==> config.mk <==
export PLATFORM = ihp-sg13g2
export DESIGN_NAME = count_ctrl
export DESIGN_NICKNAME = d
export VERILOG_FILES = /design/src/rtl/count_ctrl_pkg.sv /design/src/rtl/count_ctrl_btn_cond.sv /design/src/rtl/count_ctrl.sv
export SDC_FILE = /design/constraint.sdc
export NUM_CORES = 1
export LEC_CHECK = 0
export BUFFER_PORTS_ARGS = -buffer_cell sg13g2_buf_4
export CAP_MARGIN = 20
export CELL_PAD_IN_SITES_DETAIL_PLACEMENT = 1
export CELL_PAD_IN_SITES_GLOBAL_PLACEMENT = 1
export CORE_MARGIN = 20
export CORE_UTILIZATION = 40
export CTS_CLUSTER_SIZE = 5
export DETAILED_ROUTE_END_ITERATION = 10
export GPL_TIMING_DRIVEN = 0
export HOLD_SLACK_MARGIN = 0.02
export PLACE_DENSITY = 0.72
export SYNTH_ARGS = -nofsm -noshare
export SYNTH_HDL_FRONTEND = slang
export SYNTH_HIERARCHICAL = 1
export SYNTH_SLANG_ARGS = --single-unit
==> constraint.sdc <==
create_clock -name clk -period 2.3 [get_ports clk]
set_clock_uncertainty 0.2 [all_clocks]
set_input_delay 0 -clock clk [delete_from_list [all_inputs] [get_ports clk]]
set_output_delay 0 -clock clk [all_outputs]
set_load 0.05 [all_outputs]
==> src/rtl/count_ctrl_pkg.sv <==
// count_ctrl_pkg: state encoding and default parameters shared by the
// count_ctrl control stage and its button conditioner.
package count_ctrl_pkg;

  // FSM states; the encoding is visible on the state output port.
  typedef enum logic [1:0] {
    IDLE  = 2'd0,
    RUN   = 2'd1,
    PAUSE = 2'd2,
    LOAD  = 2'd3
  } state_t;

  // Default clk cycles between enable ticks while running.
  localparam int DEF_PRESCALE  = 4;
  // Default prescaler width; DEF_PRESCALE-1 must fit.
  localparam int DEF_PS_WIDTH  = 16;
  // Default number of stable samples needed to accept a button change.
  localparam int DEF_DB_CYCLES = 3;

endpackage

==> src/rtl/count_ctrl_btn_cond.sv <==
// btn_cond: conditions one raw push-button into a single-cycle press pulse.
// Path: 2-flop synchroniser -> debounce filter -> registered rising-edge
// pulse. Latency from a clean raw edge to the pulse is 2 + DB_CYCLES + 1.
module btn_cond #(
  parameter int DB_CYCLES = 3
) (
  input  logic clk,
  input  logic rst,
  input  logic raw,
  output logic pulse
);

  // Counter holds 0..DB_CYCLES-1; keep at least one bit for DB_CYCLES=1.
  localparam int CW = (DB_CYCLES > 1) ? $clog2(DB_CYCLES) : 1;

  logic          sync0;
  logic          sync1;
  logic          level;
  logic          level_d;
  logic [CW-1:0] cnt;

  // Two-flop synchroniser for the asynchronous button input.
  // NOTE: sequential state is assigned with <= only, so every flop samples
  // the pre-edge value of its source and the chain really is two stages.
  always_ff @(posedge clk or posedge rst) begin
    if (rst) begin
      sync0 <= 1'b0;
      sync1 <= 1'b0;
    end else begin
      sync0 <= raw;
      sync1 <= sync0;
    end
  end

  // Debounce: accept a new level only after DB_CYCLES consecutive samples
  // disagree with the current one; any agreeing sample restarts the count.
  always_ff @(posedge clk or posedge rst) begin
    if (rst) begin
      level <= 1'b0;
      cnt   <= '0;
    end else if (sync1 != level) begin
      if (cnt == CW'(DB_CYCLES - 1)) begin
        level <= sync1;
        cnt   <= '0;
      end else begin
        cnt <= cnt + CW'(1);
      end
    end else begin
      cnt <= '0;
    end
  end

  // Registered rising-edge detect on the debounced level: one cycle per press.
  always_ff @(posedge clk or posedge rst) begin
    if (rst) begin
      level_d <= 1'b0;
      pulse   <= 1'b0;
    end else begin
      level_d <= level;
      pulse   <= level & ~level_d;
    end
  end

endmodule

==> src/rtl/count_ctrl.sv <==
// count_ctrl: control stage in front of the lab up/down counter.
// Conditions start/dir/load buttons, runs the IDLE/RUN/PAUSE/LOAD FSM and a
// prescaler, and drives the counter's load, enable and up_down inputs.
// Optional build macro COUNT_CTRL_AUTORELOAD_EN: a one-shot terminal count
// in RUN reloads the counter and resumes RUN instead of stopping in IDLE.
module count_ctrl
  import count_ctrl_pkg::*;
#(
  parameter int PRESCALE  = DEF_PRESCALE,
  parameter int PS_WIDTH  = DEF_PS_WIDTH,
  parameter int DB_CYCLES = DEF_DB_CYCLES
) (
  input  logic       clk,
  input  logic       rst,
  input  logic       btn_start,
  input  logic       btn_dir,
  input  logic       btn_load,
  input  logic       oneshot,
  input  logic       co,
  output logic       load,
  output logic       enable,
  output logic       up_down,
  output logic [1:0] state,
  output logic       busy
);

  logic                start_p;
  logic                dir_p;
  logic                load_p;
  state_t              state_q;
  state_t              state_d;
  logic [PS_WIDTH-1:0] ps;
  logic                tick;
  logic                stop;

  btn_cond #(.DB_CYCLES(DB_CYCLES)) u_start (
    .clk   (clk),
    .rst   (rst),
    .raw   (btn_start),
    .pulse (start_p)
  );

  btn_cond #(.DB_CYCLES(DB_CYCLES)) u_dir (
    .clk   (clk),
    .rst   (rst),
    .raw   (btn_dir),
    .pulse (dir_p)
  );

  btn_cond #(.DB_CYCLES(DB_CYCLES)) u_load (
    .clk   (clk),
    .rst   (rst),
    .raw   (btn_load),
    .pulse (load_p)
  );

  assign tick = (state_q == RUN) && (ps == PS_WIDTH'(PRESCALE - 1));
  assign stop = oneshot && co;

`ifdef COUNT_CTRL_AUTORELOAD_EN
  // Remembers that the current LOAD came from a terminal count in RUN.
  logic auto_ld;

  // Flag an automatic reload so LOAD knows to resume RUN.
  always_ff @(posedge clk or posedge rst) begin
    if (rst) begin
      auto_ld <= 1'b0;
    end else begin
      auto_ld <= (state_q == RUN) && (state_d == LOAD);
    end
  end
`endif

  // Next-state logic; load has priority over start in IDLE and PAUSE.
  // NOTE: state_d gets a default before the case so no path leaves it
  // unassigned, which would otherwise infer a latch.
  always_comb begin
    state_d = state_q;
    case (state_q)
      IDLE: begin
        if (load_p)       state_d = LOAD;
        else if (start_p) state_d = RUN;
      end
      RUN: begin
        if (stop) begin
`ifdef COUNT_CTRL_AUTORELOAD_EN
          state_d = LOAD;
`else
          state_d = IDLE;
`endif
        end else if (start_p) begin
          state_d = PAUSE;
        end
      end
      PAUSE: begin
        if (load_p)       state_d = LOAD;
        else if (start_p) state_d = RUN;
      end
      LOAD: begin
`ifdef COUNT_CTRL_AUTORELOAD_EN
        state_d = auto_ld ? RUN : IDLE;
`else
        state_d = IDLE;
`endif
      end
      default: state_d = IDLE;
    endcase
  end

  // State register, prescaler and registered counter-control outputs.
  // The prescaler only advances while staying in RUN, so it reads 0 in every
  // non-RUN cycle and each RUN entry restarts the full period.
  always_ff @(posedge clk or posedge rst) begin
    if (rst) begin
      state_q <= IDLE;
      ps      <= '0;
      load    <= 1'b0;
      enable  <= 1'b0;
      up_down <= 1'b1;
    end else begin
      state_q <= state_d;
      if ((state_q == RUN) && (state_d == RUN)) begin
        ps <= tick ? '0 : ps + PS_WIDTH'(1);
      end else begin
        ps <= '0;
      end
      load    <= (state_d == LOAD);
      enable  <= tick && !stop && (state_d == RUN);
      up_down <= up_down ^ dir_p;
    end
  end

  assign state = state_q;
  assign busy  = (state_q == RUN);

endmodule

---- Word-level counts from Yosys, hierarchy flattened ----
Cells that the tools add are included.
cells by class
  add/subtract/negate cells ............... 4
  equality and inequality tests ........... 12
  muxes and demuxes ....................... 13
  bitwise operators ....................... 7
  reduce and logical (&&, ||, !) cells .... 11
operators by type and width
  kind                     count
  $mux W16                 2
  $mux W2                  10
  $add A16 B1 Y16 const B  1
  $eq A16 B2 Y1 const B    1
  $eq A2 B2 Y1 const B     6
  $add A2 B1 Y2 const B    3
  $pmux W2 S3              1
  $reduce_and A2 Y1        3
  $logic_and A1 B1 Y1      5
  $eq A2 B1 Y1 const B     2
  $and A1 B1 Y1            3
  $ne A1 B1 Y1             3
  $not A1 Y1               3
  $logic_not A2 Y1         1
  $reduce_or A2 Y1         1
  $logic_not A1 Y1         1
  $xor A1 B1 Y1            1
storage, ports and cells
  bits in registers ....................... 42
  output and inout port bits .............. 6

---- Logic depth before layout (Yosys ltp) ----
  depth in word-level cells ............... 6
  depth in mapped cells ................... 5
  gate-level depth less buffers ........... 4

---- Cells and area by module ----
Netlist, hierarchy kept.
modules (own cells, without submodules)
  module      instances  cells an instance  area each (µm²)  sequential area each (µm²)
  count_ctrl  1          116                2055.7           1028.8
  btn_cond    3          15                 426.4            342.9

---- Worst setup path before layout ----
OpenSTA, ideal clock, no wires.
  path type ............................... register to register
  start point ............................. register state_q[0], in the netlist state[0]
  end point ............................... register ps[2]
  library setup time ...................... 138 ps
  arrival ................................. 950 ps
  path slack .............................. 1012 ps
  stages on the path, launching flop included .. 6
  path buffers ............................ 1
  cells stage by stage .................... dfrbpq_1 -> nand2b_1 -> inv_2 -> nand3_1 -> buf_2 -> a221oi_1
on the way
  elaborated cells between the ends (all ways) .. 15
RTL lines
  what                    RTL line           RTL
  from (decl)             count_ctrl.sv:30   state_t state_q;
  from (signal assigned)  count_ctrl.sv:121  state_q <= state_d;
  $eq A2 B1 Y1 (*)        -
  named net busy          count_ctrl.sv:24   output logic busy
  $pmux W2 S3             count_ctrl.sv:79   case (state_q)
  $eq A2 B1 Y1            count_ctrl.sv:122  if ((state_q == RUN) && (state_d == RUN)) begin
  $logic_and A1 B1 Y1     count_ctrl.sv:122
  $mux W16 (*)            count_ctrl.sv:122
  to (signal assigned)    count_ctrl.sv:123  ps <= tick ? '0 : ps + PS_WIDTH'(1);
  to (decl)               count_ctrl.sv:32   logic [PS_WIDTH-1:0] ps;
Mark *: on every way through the listed nets, which the timed path passes. The rest lies on a longest branch.
A chain may end at the register's enable or synchronous reset.

---- Worst setup path in the final report ----
  start point ............................. register ps[7]
  end point ............................... register ps[15]
on the way
  word-level cells in the longest chain between the ends .. 4
  elaborated cells between the ends (all ways) .. 5
ends and longest elaborated chain
  what                                                                     RTL line
  parallel branches: the longest is 2 deep, another holds $add A16 B1 Y16  -
  $mux W16 (*)                                                             count_ctrl.sv:123
  $mux W16 (*)                                                             count_ctrl.sv:122
Mark *: on every way between the ends.

==> impl_metrics.tcl <==
set metrics [dict create \
    status "complete, no violations" \
    gr-usage-metal3_pct 7.211 \
    synth_xor_area_share_pct 3.047 \
    p_int_w 0.001551 \
    track_usage_pct 4.930 \
    num_vias 1412 \
    clk_pin_slew_ps 50 \
    antennaDiodeCount 0 \
    ys_seq_area_share_pct 61.70 \
    clockBufferDepth 2 \
    min_path_type "reg -> reg" \
    syn2layout_area_growth_pct 19.37 \
    ios 13 \
    insertion_delay_ps 230 \
    gp_congestion 0.4718 \
    first_global_vias 1456 \
    power_frac_comb_pct 20.4 \
    drc 0 \
    n_fill_cell 524 \
    wl_um 5783 \
    die_width_um 131.3 \
    crit_start "ps[7]" \
    critical_path_required_ps 2210 \
    maxCapViolations 0 \
    vdd_drop_max_uv 2451 \
    period_share_pct 70.82 \
    synth_top_cell_area_share_pct 61.70 \
    die_y_um 131.3 \
    nWellTaps 0 \
    setup_viol 0 \
    grt_remaining_overflow 0 \
    synth_compound_area_share_pct 2.884 \
    cts_resized 0 \
    r2r_slack_ps 670 \
    syn_inst 161 \
    antenna_found_initial 0 \
    fin_setup_tns_ps 0 \
    rsz0062_at_grt "false" \
    setup.worst_path.end "ps[15]" \
    final_max_slew_viol_count 0 \
    cts_tree "built" \
    leakagePower_nw 245.3 \
    dr.pass1.iters 4 \
    synth_seq_cells 42 \
    grtUsagemetal4_pct 0.1899 \
    powerDensity_nw_per_um2 510.6 \
    initial_utilization_pct 42.28 \
    grt.busiest_layer "Metal2" \
    htreeDepth 3 \
    cts_sinks 42 \
    syn_area_um2 3335 \
    yosys_warnings 6 \
    post-dp-hpwl_um 4101 \
    critPathMaxStageDelay_ps 380 \
    synth-simple-area-share_pct 21.22 \
    p_switching_w 0.0004812 \
    dr.first_iter.drc_count 110 \
    coreArea_um2 7887 \
    crit_chain "nand4_1 > nor4_1 > mux2_1 > dlygate4sd3_1" \
    ys_types 27 \
    cp.arrival_ps 1540 \
    cp_num_buf_inv 1 \
    swShare_pct 23.67 \
    finalCriticalPeriod_ps 1629 \
    drv_fanout 0 \
    layout.cells.non_filler 213 \
    critPathLaunchType "register" \
    p_seq_share_pct 63.8 \
    die-area_um2 17240 \
    finalHoldViolations 0 \
    viasPerCell 6.629 \
    worst_slew_pin_slew_ps 282.6 \
    portBuffers 12 \
    grt_max_degree 9 \
    postRouteAntennaNets 0 \
    synth_top_area_cell "dfrbpq_1" \
    p_clk_share_pct 15.7 \
    path_max_fanout 6 \
    r2r_start "ps[7]" \
    rows 23 \
    synth_comb_area_leader "simple AND/OR/NAND/NOR gates" \
    end_kind "register" \
    critPathSlowestCell "dlygate4sd3_1" \
    wl_per_cell_um 27.15 \
    worstRegToRegCells 4 \
    syn-num-nets 168 \
    wl_metal3_um 2228 \
    nets 216 \
    cp_top_family "simple AND/OR/NAND/NOR gates" \
    metal4_length_um 159 \
    cts-root-buf "buf_4" \
    grt_util_metal2_pct 13.10 \
    synthMuxAreaShare_pct 6.529 \
    grt_pass1_wl_um 9511 \
    avgSynthCellArea_um2 20.71 \
    wl_metal2_um 3366 \
    cp_num_cells 4 \
    synthTopCellsByArea "dfrbpq_1 62%, mux2_1 6.5%, nor4_1 6.2%" \
    relSlewSlack_pct 88.73 \
    fmax_mhz 613.9 \
    drive_above_1_share_pct 13.15 \
    crit_type "reg -> reg" \
    dp.cells 184 \
    numCtsBuffers 9 \
    r2r_end "ps[15]" \
    total_power_w 0.002033 \
]
==> cell type report <==
| cell class | count | area [um2] | area share (%) |
|---|---|---|---|
| Clock buffer | 9 | 130.6 | 3.282 |
| Sequential cell | 42 | 2058 | 51.69 |
| Inverter | 14 | 78.02 | 1.960 |
| Clock inverter | 6 | 32.66 | 0.8204 |
| Buffer | 7 | 76.20 | 1.914 |
| Timing Repair Buffer | 37 | 482.6 | 12.12 |
| Multi-Input combinational cell | 98 | 1123 | 28.21 |
==> power groups by stage <==
| stage | sequential, W | combinational [W] | clock, W |
|---|---|---|---|
| detailed placement | 0.00131 | 0.000403 | 0 |
| floorplan | 0.00132 | 0.000236 | 0 |
| finish | 0.00130 | 0.000415 | 0.000320 |
| global placement | 0.00130 | 0.000369 | 0 |
| global route | 0.00131 | 0.000452 | 0.000358 |
| CTS | 0.00130 | 0.000417 | 0.000332 |
==> sequential cells by signal (all words and copies together) (netlist names), 2 cells and up <==
register     cells
u_dir/cnt        2
state            2
ps              16
u_start/cnt      2
u_load/cnt       2
==> worst register-to-register path, stage delays in order (launching register included) <==
cell and delay, ps:
dfrbpq_1 240, nand4_1 260, nor4_1 230, mux2_1 210
dlygate4sd3_1 380
==> worst min-delay path by stage <==
stage	startpoint	endpoint	slack, ps	cells past startpoint
detailed placement	btn_load	u_load/sync0	-110	1
floorplan	btn_dir	u_dir/sync0	-170	0
global route	u_start/level_d	u_start/pulse	40	1
global placement	btn_load	u_load/sync0	-110	1
finish	u_start/level_d	u_start/pulse	30	1
CTS	btn_dir	u_dir/sync0	20	2
==> synth_stat cells <==
cell type  number
and4_1          7
nor4_1         19
a221oi_1        1
buf_1           4
or2_1           1
and3_1          1
nor2b_2         3
o21ai_1         5
buf_4           1
nor2b_1         4
nand2_1         6
a21oi_1         4
nand3_1         5
or3_1           3
buf_2           1
nor2_1          6
nand2b_1        1
buf_8           1
xnor2_1         5
xor2_1          2
inv_1          13
and2_1          1
dfrbpq_1       42
mux2_1         12
inv_2           1
nand4_1         3
nor3_1          9
==> kinds of logic after synthesis <==
logic type	Yosys count
and+or+nand+nor	69
DFF	42
buffers and inverters	21
muxes	12
AOI/OAI and AO/OA	10
xor gates and xnor gates	7
==> stage by stage <==
| step | hold slack (ps) | setup slack, ps | util [%] | instance area (um2) |
|---|---|---|---|---|
| global placement | -107.7 | 1083 | 44.49 | 3509 |
| finish | 32.05 | 671.2 | 50.47 | 3981 |
| floorplan | -167.8 | 1012 | - | 3335 |
| detailed placement | -108.0 | 887.4 | 45.50 | 3589 |
| CTS | 22.22 | 693.2 | 49.85 | 3932 |
| global route | 36.52 | 557.7 | 50.47 | 3981 |
==> cells in the final DEF (no fill, tap or decap), types with 6 or more instances in the layout <==
cell type,netlist,routed
inv_1,13,19
nor4_1,19,19
buf_1,4,15
dlygate4sd3_1,0,14
mux2_1,12,12
nand2_1,6,6
nor2_1,6,6
and4_1,7,7
nor3_1,9,9
dfrbpq_1,42,42
buf_4,1,22
==> timing repair <==
| action | in CTS | in global routing |
|---|---|---|
| setup buffers | 0 | 0 |
| hold endpoints to repair | 36 | 3 |
| hold buffers | 11 | 3 |
| setup endpoints to repair | 0 | 0 |
==> per-layer routing <==
metal	up-vias	part of all wire (%)
Metal1	715	-
Metal3	34	39
Metal2	660	58
Metal5	-	0.50
Metal4	3	2.7
Power figures use the tool's default switching activity.
